File: src/rtl/exc_pkg.sv
// Shared definitions for the ISR entry/exit sequencer: FSM state encoding,
// default vector numbers and the 2-bit accepted-event type code.
package exc_pkg;

    typedef enum logic [1:0] {
        S_IDLE  = 2'd0,
        S_DRAIN = 2'd1,
        S_REQ   = 2'd2,
        S_ISR   = 2'd3
    } state_t;

    localparam logic [7:0] VEC_GP_DEF  = 8'h0D;
    localparam logic [7:0] VEC_PF_DEF  = 8'h0E;
    localparam logic [7:0] VEC_INT_DEF = 8'h20;

    // Event type of the request accepted in IDLE; also selects a statistics counter.
    localparam logic [1:0] EXC_NONE = 2'd0;
    localparam logic [1:0] EXC_GP   = 2'd1;
    localparam logic [1:0] EXC_PF   = 2'd2;
    localparam logic [1:0] EXC_INT  = 2'd3;

endpackage

File: src/rtl/exc_vec_sel.sv
// Combinational priority select: data-cache exception (protection over page
// fault) beats a pending external interrupt. Produces event type and vector.
module exc_vec_sel
    import exc_pkg::*;
#(
    parameter logic [7:0] VEC_GP  = VEC_GP_DEF,
    parameter logic [7:0] VEC_PF  = VEC_PF_DEF,
    parameter logic [7:0] VEC_INT = VEC_INT_DEF
) (
    input  logic       v_ro,
    input  logic       ro_stall,
    input  logic       dc_exp,
    input  logic       dc_prot_exp,
    input  logic       dc_page_fault,
    input  logic       ext_int,
    input  logic       isr,
    output logic [1:0] exc_type,
    output logic [7:0] vector
);

    logic take_exp;
    assign take_exp = v_ro & ~ro_stall & dc_exp & ~isr;

    always_comb begin
        exc_type = EXC_NONE;
        if (take_exp) begin
            if (dc_prot_exp)
                exc_type = EXC_GP;
            else if (dc_page_fault)
                exc_type = EXC_PF;
            else
                exc_type = EXC_PF;  // untyped data-cache exception is reported as a page fault
        end else if (ext_int) begin
            exc_type = EXC_INT;
        end
    end

    always_comb begin
        vector = 8'h00;
        case (exc_type)
            EXC_GP:  vector = VEC_GP;
            EXC_PF:  vector = VEC_PF;
            EXC_INT: vector = VEC_INT;
            default: vector = 8'h00;
        endcase
    end

endmodule

File: src/rtl/exc_isr_seq.sv
// ISR entry/exit sequencer: capture EIP/vector, flush, drain, hand vector to
// fetch, hold isr until IRET. Optional event counters under EXC_STAT_EN.
module exc_isr_seq
    import exc_pkg::*;
#(
    parameter logic [7:0] VEC_GP  = VEC_GP_DEF,
    parameter logic [7:0] VEC_PF  = VEC_PF_DEF,
    parameter logic [7:0] VEC_INT = VEC_INT_DEF
) (
    input  logic        clk,
    input  logic        rst,
    input  logic        v_ro,
    input  logic        ro_stall,
    input  logic [31:0] ro_eip,
    input  logic        dc_exp,
    input  logic        dc_prot_exp,
    input  logic        dc_page_fault,
    input  logic        ext_int,
    input  logic        wb_drained,
    input  logic        isr_ack,
    input  logic        iret_retire,
    output logic        isr,
    output logic        exp_flush,
    output logic        isr_req,
    output logic [7:0]  isr_vector,
    output logic [31:0] saved_eip
`ifdef EXC_STAT_EN
    ,
    output logic [15:0] gp_cnt,
    output logic [15:0] pf_cnt,
    output logic [15:0] int_cnt
`endif
);

    state_t      state_q, state_d;
    logic [7:0]  vec_q, vec_d;
    logic [31:0] eip_q, eip_d;
    logic        flush_q;
    logic [1:0]  sel_type;
    logic [7:0]  sel_vec;
    logic        accept_idle;

    exc_vec_sel #(
        .VEC_GP  (VEC_GP),
        .VEC_PF  (VEC_PF),
        .VEC_INT (VEC_INT)
    ) u_vec_sel (
        .v_ro          (v_ro),
        .ro_stall      (ro_stall),
        .dc_exp        (dc_exp),
        .dc_prot_exp   (dc_prot_exp),
        .dc_page_fault (dc_page_fault),
        .ext_int       (ext_int),
        .isr           (isr),
        .exc_type      (sel_type),
        .vector        (sel_vec)
    );

    assign accept_idle = (state_q == S_IDLE) && (sel_type != EXC_NONE);

    always_comb begin
        state_d = state_q;
        vec_d   = vec_q;
        eip_d   = eip_q;
        case (state_q)
            S_IDLE: begin
                if (accept_idle) begin
                    state_d = S_DRAIN;
                    vec_d   = sel_vec;
                    eip_d   = ro_eip;
                end
            end
            S_DRAIN: if (wb_drained)  state_d = S_REQ;
            S_REQ:   if (isr_ack)     state_d = S_ISR;
            S_ISR:   if (iret_retire) state_d = S_IDLE;
            default: state_d = S_IDLE;
        endcase
    end

    always_ff @(posedge clk) begin
        if (rst) begin
            state_q <= S_IDLE;
            vec_q   <= 8'h00;
            eip_q   <= 32'h0;
            flush_q <= 1'b0;
        end else begin
            state_q <= state_d;
            vec_q   <= vec_d;
            eip_q   <= eip_d;
            flush_q <= accept_idle;  // lands in the first DRAIN cycle only
        end
    end

    // isr covers the fetch handoff too, so the checker masks new exceptions then.
    assign isr        = (state_q == S_REQ) || (state_q == S_ISR);
    assign isr_req    = (state_q == S_REQ);
    assign exp_flush  = flush_q;
    assign isr_vector = vec_q;
    assign saved_eip  = eip_q;

`ifdef EXC_STAT_EN
    for (genvar gi = 1; gi <= 3; gi++) begin : g_cnt
        logic [15:0] cnt_q, cnt_d;

        always_comb begin
            cnt_d = cnt_q;
            if (accept_idle && (sel_type == 2'(gi)) && (cnt_q != 16'hFFFF))
                cnt_d = cnt_q + 16'd1;
        end

        always_ff @(posedge clk) begin
            if (rst)
                cnt_q <= 16'h0;
            else
                cnt_q <= cnt_d;
        end
    end

    assign gp_cnt  = g_cnt[1].cnt_q;
    assign pf_cnt  = g_cnt[2].cnt_q;
    assign int_cnt = g_cnt[3].cnt_q;
`endif

endmodule

File: config.mk
export PLATFORM = ihp-sg13g2
export DESIGN_NAME = exc_isr_seq
export DESIGN_NICKNAME = d
export VERILOG_FILES = /design/src/rtl/exc_pkg.sv /design/src/rtl/exc_vec_sel.sv /design/src/rtl/exc_isr_seq.sv
export SDC_FILE = /design/constraint.sdc
export NUM_CORES = 1
export LEC_CHECK = 0
export BUFFER_PORTS_ARGS = -buffer_cell sg13g2_buf_2
export CAP_MARGIN = 30
export CORE_AREA = 20 20 116 119
export DETAILED_ROUTE_END_ITERATION = 12
export DIE_AREA = 0 0 136 139
export HOLD_SLACK_MARGIN = 0.1
export PLACE_DENSITY_LB_ADDON = 0.3
export SYNTH_ARGS = -nofsm -noshare
export SYNTH_HDL_FRONTEND = slang
export SYNTH_SLANG_ARGS = --single-unit
File: constraint.sdc
create_clock -name clk -period 1.48 [get_ports clk]
set_clock_uncertainty 0.2 [all_clocks]
set_input_delay 0.148 -clock clk [delete_from_list [all_inputs] [get_ports clk]]
set_output_delay 0.148 -clock clk [all_outputs]
set_load 0.02 [all_outputs]
### After elaboration in Yosys (flattened, before gate mapping)

Index checks and enable logic that the tools add are counted.

| cells by class | value |
|---|---|
| equal/unequal tests | 10 |
| multiplexer cells | 9 |
| bitwise gates (word level) | 5 |
| reductions and logical operators | 6 |

Operator list:

| operator | number |
|---|---|
| 6-bit one-hot mux with 3 select lines | 1 |
| 2-bit two-way mux | 7 |
| 2-bit == test, second input constant | 4 |
| 2-bit inequality test, second input constant | 4 |
| 2-bit one-hot mux with 4 select lines | 1 |
| 2-bit by 1-bit == test with 1-bit output, second input constant | 2 |
| 4-bit AND reduction | 1 |
| 1-bit AND | 3 |
| 2-bit logical NOT | 1 |
| 1-bit inverter | 2 |
| 2-bit AND reduction | 1 |
| 2-bit nonzero test | 1 |
| 1-bit logical AND | 1 |
| 1-bit logical OR | 1 |

| storage, ports and cells | value |
|---|---|
| flip-flop bits (word level) | 43 |
| bits of input ports | 43 |
| output and inout port bits | 43 |
| word-level logic and storage cells | 34 |

### Longest topological paths before layout

Gate-level depths: netlist of run 1.

| depth | value |
|---|---|
| word-level depth | 9 |
| gate-level depth with buffers | 5 |
| mapped depth without buffers | 3 |

### Modules after synthesis

Synthesis of run 1 repeated with hierarchy kept, for this count alone.

| unflattened totals | value |
|---|---|
| cell total of the unflattened synthesis | 204 |
| area, all modules | 4000.8 um2 |

Modules (own cells, without submodules):

| module | instances | cells an instance | area an instance (um2) | sequential area each (um2) |
|---|---|---|---|---|
| exc_isr_seq | 1 | 191 | 3868.3 | 2106.5 |
| exc_vec_sel | 1 | 13 | 132.5 | 0.0 |

### Least setup slack after synthesis of run 1

Ideal clock, no wire load.

| timing path | value |
|---|---|
| path kind | reg2reg |
| start | reg state_q[1] |
| end | reg eip_q[16], in the netlist saved_eip[16] |
| library setup time | 132 ps |
| arrival time | 752 ps |
| data required time | 1148 ps |
| setup slack | 396 ps |
| cell stages (with the launch flop) | 6 |
| buffers on the path | 2 |
| clock period less this slack | 1084 ps |
| cells stage by stage | dfrbpq_1 -> or2_1 -> buf_4 -> buf_2 -> or4_1 -> nand4_1 |

| between the ends | value |
|---|---|
| word-level cells in the longest chain between the ends | 8 |
| elaborated cells between the ends (all ways) | 10 |
| those cells by class | 2 x eq/ne; 1 x mux; 2 x bitwise; 5 x reduce/logical |

Ends and longest elaborated chain:

| what | RTL line | source |
|---|---|---|
| start: declaration | exc_isr_seq.sv:35 | `state_t state_q, state_d;` |
| start signal: assignment | exc_isr_seq.sv:87 | `state_q <= state_d;` |
| 2-bit == test | exc_isr_seq.sv:95 | `assign isr = (state_q == S_REQ) \|\| (state_q == S_ISR);` |
| 1-bit logical OR | exc_isr_seq.sv:95 |  |
| 1-bit inverter | exc_vec_sel.sv:22 | `assign take_exp = v_ro & ~ro_stall & dc_exp & ~isr;` |
| 1-bit AND | exc_vec_sel.sv:22 |  |
| 2-bit two-way mux | exc_vec_sel.sv:26 | `if (take_exp) begin` |
| 2-bit nonzero test | exc_isr_seq.sv:59 | `assign accept_idle = (state_q == S_IDLE) && (sel_type != EXC_NONE);` |
| 1-bit logical AND | exc_isr_seq.sv:59 |  |
| 2-bit AND reduction (no source line) * | n/a |  |
| end signal: assignment | exc_isr_seq.sv:89 | `eip_q <= eip_d;` |
| end: declaration | exc_isr_seq.sv:37 | `logic [31:0] eip_q, eip_d;` |

Every way passes the cells marked *; elsewhere a longest branch is shown, timed or not.
A chain may end at the register's enable or synchronous reset.

### Final worst setup path of run 1

| timing path | value |
|---|---|
| start | in ext_int |
| end | reg eip_q[28], in the netlist saved_eip[28] |

| between the ends | value |
|---|---|
| word-level cells in the longest chain between the ends | 5 |

Ends and longest elaborated chain:

| what | RTL line | source |
|---|---|---|
| start: declaration | exc_isr_seq.sv:18 | `input logic ext_int,` |
| 2-bit two-way mux | exc_vec_sel.sv:33 | `end else if (ext_int) begin` |
| 2-bit two-way mux | exc_vec_sel.sv:26 |  |
| 2-bit nonzero test | exc_isr_seq.sv:59 |  |
| 1-bit logical AND | exc_isr_seq.sv:59 |  |
| 2-bit AND reduction (no source line) | n/a |  |

No other way between the ends.

==> flow_summary.ini, run 1 <==
[run_status]
status = finished clean

[layout]
final_cell_count_no_fill = 511
layout-area-overhead-vs-synth_pct = 40.8
fin_nets = 555
final_common_cell = nand4_1
layout_common_cells = nand4_1, buf_2, buf_1
drive_gt1_share_pct = 19.8
antenna_cells = 0

[detailed_routing]
drt_iter0_drc = 235
first_pass_iters = 4
ant_nets = 0
finalWirelength_um = 11800
via_count = 3060
route.detailed.drc = 0
wl_per_cell_um = 23.2
viasPerCell = 5.99

[placement]
dp_slack_ns = 0.215
dp_cells = 461
gp_congestion = 0.509
port_buffers = 81
hpwl_um = 8770

[timing]
worst_pin_slew_ns = 0.193
setup_viol = 0
fin_ws_ns = 0.156
drv_fanout = 0
rsz0062_at_grt = false
max_freq_ghz = 0.756
min_period_ns = 1.32
hold_violations = 0
slew-limit-headroom_pct = 92.3
maxSlewViolCount = 0
hold_slack_ns = 0.113
fin_tns_setup_ns = 0
fin_crit_sh_pct = 89.4

[grt]
grt_usage_pct = 8.74
first_global_vias = 3060
grt_max_degree = 9
antenna_found_initial = 0
overflow = 0
grt_pass1_wl_um = 18700

[clocking]
clk_pin_slew_ns = 0.05
ctsHoldBuffers = 40
cts-buffers-inserted = 9
htree_levels = 3
cts.sinks = 39
cts_setup_buffers = 0
cts_buffer_depth = 2
clockRootBuffer = buf_4
cts_tree = done
cts-resized-gates = 0
clock_latency_ns = 0.23

[power]
leakage_nw = 197
finalPower_w = 0.00268
peakVddDrop_mv = 7.79
power_density_nw_per_um2 = 404

[critical_path]
crit_family = buffers and inverters
crit_cells = 7
start_kind = input pin
path_buf_inv = 5
worstSetupPathType = in -> reg
crit_slowest_cell = dlygate4sd3_1
critical_path_required_ns = 1.39
worst_path_largest_cell_delay_ns = 0.45
cp-end-kind = register
reg2reg_depth = 5
cp_max_fo = 8
arrival_ns = 1.23
path_cells = buf_2 -> dlygate4sd3_1 -> inv_4 -> buf_1 -> buf_1 -> nand4_1 -> nand4_1

[worst_hold_path]
hold-path-cell-count = 4
min_path_type = in -> reg

[die]
rows = 25
die_x_um = 136
io_pins = 86
coreArea_um2 = 9030
dieArea_um2 = 18900
nWellTaps = 0
initial_utilization_pct = 52.2
die_h_um = 139

[synthesis]
ys_ff_latch = 39
synth.top_cell.area_share_pct = 40.5
synth_area_leaders = dfrbpq_1, nand4_1, or4_1
synth.cell_area_um2 = 4710
ys_seq_area_share_pct = 40.5
syn_avg_cell_area_um2 = 15.2
synth_top_area_cell = dfrbpq_1
synthDistinctLibCells = 28
synth_warnings = 1
synthCells = 310

[run]
max_cap_viol_count = 0
==> area by class of cell <==
cell class	count	area [um2]
Sequential cell	39	1910
Multi-Input combinational cell	189	2110
Fill cell	416	2390
Clock inverter	1	5.44
Timing Repair Buffer	196	1980
Clock buffer	9	131
Tie cell	42	305
Inverter	35	198
==> cell usage after synthesis <==
cell,count
dfrbpq_1,39
a21o_1,2
nor4_2,1
a21oi_1,4
or3_1,1
or4_1,33
inv_2,1
buf_8,5
and3_1,2
nor2_1,2
buf_1,20
or2_1,1
tiehi,1
and4_1,1
nor2b_1,3
inv_1,33
nor2_2,1
inv_4,1
nand3_1,35
buf_4,7
nor3_1,1
tielo,1
and2_1,1
nand3b_1,1
nand2b_1,1
nand4_1,97
buf_2,13
o21ai_1,2
==> stage by stage <==
step	cell area (um2)	utilization [%]
finish	6640	73.5
global route	6640	73.5
CTS	6640	73.5
detailed placement	5850	64.8
global placement	5850	64.8
floorplan	5000	-
==> tightest hold or removal path: stages <==
cell     delay [ns]
buf_2          0.07
buf_1          0.11
nand4_1        0.06
nand4_1        0.11
==> logic make-up (layout without fill, tap and decap cells) <==
family	count (synthesis)	in the layout	synth area share, %
flip-flops	39	39	40.5
buffers and inverters	80	241	14.4
AO/OA/AOI/OAI	8	8	1.69
AND/OR/NAND/NOR	181	181	43.0
other	2	42	0.308
==> sequential cells by signal, indices dropped and copies added (netlist names) <==
| name | flops |
|---|---|
| saved_eip | 32 |
| isr_vector | 4 |
| state_q | 2 |
| exp_flush | 1 |
==> final timing paths <==
check	startpoint	end	slack [ns]
setup / recovery	ext_int	saved_eip[28]	0.16
hold / removal	ext_int	saved_eip[13]	0.11
setup reg to reg	state_q[0]	saved_eip[20]	0.19
hold reg to reg	saved_eip[24]	saved_eip[24]	0.14
==> per-layer routing <==
layer / track usage, % / wire length [um] / vias up
Metal1: - / - / 1570
Metal2: 24.0 / 6630 / 1357
Metal3: 12.2 / 4660 / 133
Metal4: 0.0243 / 562 / 0
Metal5: 0 / 0 / -
==> power by group <==
part	internal, W	switching [W]
clock	0.000225	0.000239
combinational	0.000266	0.000331
sequential	0.00156	0.0000536
Note: power is estimated with default switching activity, not from simulation.
==> inputs of run 2 (changes only) <==
Settings changed: PLACE_DENSITY set to 0.91, PLACE_DENSITY_LB_ADDON 0.3 to unset.
==> flow_summary.ini, run 2 (synthesis gave the netlist of run 1 again) <==
[critical_path]
ff2ff_setup_slack_ns = 0.05
r2r_start = state_q[0]
arrival_ns = 1.35
endpoint = state_q[0]
regToRegEndpoint = saved_eip[10]
worstSetupPathType = in -> reg
critical_path_required_ns = 1.39
reg2reg_depth = 6
startpoint = ext_int
cp-end-kind = register
cp_max_fo = 8
start_kind = input pin

[layout]
multi_input_area_um2 = 2110
n_fill_cell = 403
fin_nets = 554
post-route-cell-area_um2 = 6650
layout-area-overhead-vs-synth_pct = 41.1
drive_gt1_share_pct = 20.6
layout.area.seq_um2 = 1910
antenna_cells = 0
final_common_cell = nand4_1
final_cell_count_no_fill = 510
layout_common_cells = nand4_1, buf_2, buf_1
largest_reg_flops = 32

[power]
swShare_pct = 23.8
p_int_w = 0.00205
leakage_nw = 197
finalPower_w = 0.00269
p_comb_share_pct = 22.3
p_clk_share_pct = 17.5
peakVddDrop_mv = 5.79
power_density_nw_per_um2 = 405
seqPwrFrac_pct = 60.2
switchingPower_w = 0.000641

[die]
io_pins = 86
initial_utilization_pct = 52.2
rows = 25
die_x_um = 136
dieArea_um2 = 18900
die_h_um = 139
coreArea_um2 = 9030
nWellTaps = 0

[detailed_routing]
wl_metal2_um = 6720
route.detailed.drc = 0
ant_nets = 0
routed-wl-metal4_um = 1180
viasPerCell = 6.42
first_pass_iters = 5
finalWirelength_um = 13000
metal3_wirelength_um = 5080
via_count = 3276
wl_per_cell_um = 25.5
drt_iter0_drc = 368

[grt]
overflow = 0
grt_max_degree = 9
grt_usage_pct = 9.25
grt_pass1_wl_um = 19700
first_global_vias = 3034
antenna_found_initial = 0

[timing]
max_freq_ghz = 0.695
rsz0062_at_grt = false
slew-limit-headroom_pct = 92.8
hold_slack_ns = 0.111
fin_crit_sh_pct = 97.2
setup_viol = 0
maxSlewViolCount = 0
worst_pin_slew_ns = 0.181
min_period_ns = 1.44
hold_violations = 0
drv_fanout = 0
fin_tns_setup_ns = 0

[clocking]
cts_tree = done
cts_buffer_depth = 2
cts-buffers-inserted = 9
cts_setup_buffers = 0
clockRootBuffer = buf_4
cts.sinks = 39
clock_latency_ns = 0.23
clk_pin_slew_ns = 0.04
htree_levels = 3

[run]
max_cap_viol_count = 0

[run_status]
status = finished clean

[placement]
place_area_um2 = 5820
port_buffers = 81
dp_cells = 458
hpwl_um = 9340
gp_congestion = 0.532

[worst_hold_path]
min_path_type = in -> reg
## run 2: cell types whose count changed in the layout (fill, tap and decap cells not counted), moves of 2 or more
cell | before | now
dfrbpq_1 | 39 | 37
dlygate4sd3_1 | 40 | 42
dfrbpq_2 | 0 | 2
buf_4 | 10 | 12
buf_1 | 68 | 63
## run 2: cell type report
class	instances	area share (%)
Tie cell	42	4.58
Clock buffer	9	1.96
Inverter	35	2.97
Timing Repair Buffer	195	29.9
Clock inverter	1	0.0818
Multi-Input combinational cell	189	31.7
Sequential cell	39	28.8
## run 2: worst min path at each step
| stage | start | to | slack [ns] | depth (start not counted) |
|---|---|---|---|---|
| after floorplan | ro_eip[0] | saved_eip[0] | 0.11 | 2 |
| after global placement | isr_vector[5] | isr_vector[5] | 0.08 | 2 |
| after detailed placement | isr_vector[5] | isr_vector[5] | 0.08 | 2 |
| after CTS | rst | saved_eip[15] | 0.12 | 3 |
| after global routing | rst | saved_eip[15] | 0.14 | 3 |
| final | rst | saved_eip[15] | 0.11 | 3 |
## run 2: what timing repair did
item                                    in CTS  in global routing
resized for setup                            0                  4
hold buffers                                43                  0
endpoints found under the setup margin       0                  4
endpoints found under the hold margin       37                  0
## run 2: power by group through the flow
stage / logic [W] / registers (W) / clock network [W]
2_1_floorplan: 0.000253 / 0.00168 / 0
3_3_place_gp: 0.000495 / 0.00163 / 0
3_5_place_dp: 0.000513 / 0.00164 / 0
4_1_cts: 0.000587 / 0.00162 / 0.000486
5_1_grt: 0.000646 / 0.00163 / 0.000522
6_report: 0.000600 / 0.00162 / 0.000472
## run 2: per-layer routing
layer | up-vias | GRT usage [%] | share of wire (%)
Metal1 | 1569 | - | -
Metal2 | 1459 | 25.3 | 52
Metal4 | 4 | 0.608 | 9.1
Metal5 | - | 0 | 0.046
Metal3 | 244 | 12.5 | 39
## run 2: critical path, stage by stage
cell	delay, ns
dlygate4sd3_1	0.35
buf_4	0.12
buf_4	0.12
nor2_1	0.04
a21o_1	0.12
a21oi_1	0.06
dlygate4sd3_1	0.38
## run 2: per-stage QoR
step	utilization, %	setup slack [ns]
2_1_floorplan	-	0.396
3_3_place_gp	64.3	0.183
3_5_place_dp	64.4	0.0339
4_1_cts	73.7	0.0258
5_1_grt	73.7	0.00482
6_report	73.7	0.0421
==> inputs of run 3 (changes only) <==
Settings changed: CTS_BUF_LIST set to sg13g2_buf_16.
==> flow_summary.ini, run 3 (synthesis gave the netlist of run 1 again) <==
[timing]
hold_violations = 0
min_period_ns = 1.42
fin_tns_setup_ns = 0
rsz0062_at_grt = false
setup_viol = 0
maxSlewViolCount = 0
fin_crit_sh_pct = 96.0
slew-limit-headroom_pct = 92.6
worst_pin_slew_ns = 0.186
max_freq_ghz = 0.704
drv_fanout = 0

[critical_path]
crit_family = buffers and inverters
arrival_ns = 1.26
crit_top_cell = nand4_1
worst_path_largest_cell_delay_ns = 0.40
path_cells = nor2_2 -> buf_4 -> buf_1 -> nand4_1 -> dlygate4sd3_1 -> nand4_1
cp_max_fo = 8
path_buf_inv = 3
endpoint = saved_eip[12]
critical_path_required_ns = 1.32
regToRegEndpoint = saved_eip[12]
reg2reg_depth = 6
start_kind = register
worstSetupPathType = reg -> reg
r2r_start = state_q[1]
cp-end-kind = register
crit_cells = 6
crit_slowest_cell = dlygate4sd3_1
ff2ff_setup_slack_ns = 0.06
startpoint = state_q[1]

[die]
nWellTaps = 0
io_pins = 86
die_x_um = 136
initial_utilization_pct = 52.2
rows = 25
coreArea_um2 = 9030
dieArea_um2 = 18900
die_h_um = 139

[layout]
post-route-cell-area_um2 = 6850
n_fill_cell = 370
drive_gt1_share_pct = 20.4
largest_reg_flops = 32
layout_common_cells = nand4_1, buf_2, buf_1
layout-area-overhead-vs-synth_pct = 45.3
fin_nets = 550
final_common_cell = nand4_1
final_cell_count_no_fill = 506
antenna_cells = 0

[clocking]
cts_buffer_depth = 2
clk_pin_slew_ns = 0.02
cts_tree = done
clock_latency_ns = 0.16
cts.sinks = 39
cts_setup_buffers = 0
cts-resized-gates = 0
htree_levels = 3
clockRootBuffer = buf_16
cts-buffers-inserted = 9

[grt]
antenna_found_initial = 0
grt_pass1_wl_um = 19800
overflow = 0
first_global_vias = 3000
grt_usage_pct = 9.23
grt_max_degree = 9

[run]
max_cap_viol_count = 0

[placement]
gp_congestion = 0.532
port_buffers = 81
dp_cells = 458
hpwl_um = 9340
place_area_um2 = 5820

[power]
leakage_nw = 195
peakVddDrop_mv = 5.31
power_density_nw_per_um2 = 505

[detailed_routing]
routed-wl-metal4_um = 907
wl_metal2_um = 6860
ant_nets = 0
finalWirelength_um = 12900
via_count = 3222
drt_iter0_drc = 314
metal3_wirelength_um = 5110
viasPerCell = 6.37
route.detailed.drc = 0
first_pass_iters = 4
wl_per_cell_um = 25.5

[run_status]
status = finished clean

[worst_hold_path]
min_path_type = in -> reg
-- run 3: through the flow --
step	setup WS, ns	hold slack (ns)	utilization [%]	total power (W)
floorplan	0.396	0.113	-	0.00193
global placement	0.183	0.0751	64.3	0.00212
detailed placement	0.0339	0.0754	64.4	0.00215
CTS	0.0776	0.103	75.9	0.00345
global route	0.00838	0.137	75.9	0.00356
finish	0.0586	0.112	75.9	0.00346
-- run 3: per-layer routing --
metal	vias up	global-route usage (%)	share of wire, %
Metal4	0	0.583	7.0
Metal3	200	12.5	40
Metal5	-	0	0
Metal1	1564	-	-
Metal2	1458	25.3	53
-- run 3: layout make-up --
cell class	count	area [um2]	share of cell area [%]
multi-input cells	189	2110	30.8
repair buffers	191	1910	27.9
flip-flops and latches	39	1910	27.9
clock buffers	9	408	5.96
tie cells	42	305	4.45
inverters	35	198	2.89
clock inverters	1	5.44	0.0795
-- run 3: tightest hold or removal path, stage by stage --
cell     delay [ns]
buf_2          0.06
nor2b_1        0.07
o21ai_1        0.10
a21oi_1        0.06
-- run 3: worst min-delay path by stage --
| stage | startpoint | endpoint | slack, ns | cells after the start |
|---|---|---|---|---|
| CTS | isr_ack | state_q[0] | 0.10 | 4 |
| global placement | isr_vector[5] | isr_vector[5] | 0.08 | 2 |
| global route | ext_int | saved_eip[11] | 0.14 | 3 |
| detailed placement | isr_vector[5] | isr_vector[5] | 0.08 | 2 |
| floorplan | ro_eip[0] | saved_eip[0] | 0.11 | 2 |
| finish | isr_ack | state_q[0] | 0.11 | 4 |
-- run 3: power by group --
part           internal, W  switching (W)  total, W
logic             0.000254       0.000337  0.000591
clock network     0.000884       0.000355   0.00124
registers          0.00157      0.0000554   0.00163
-- run 3: timing repair --
action | in CTS | in global routing
hold endpoints to repair | 37 | 0
hold buffers | 38 | 0
setup endpoints to repair | 0 | 0
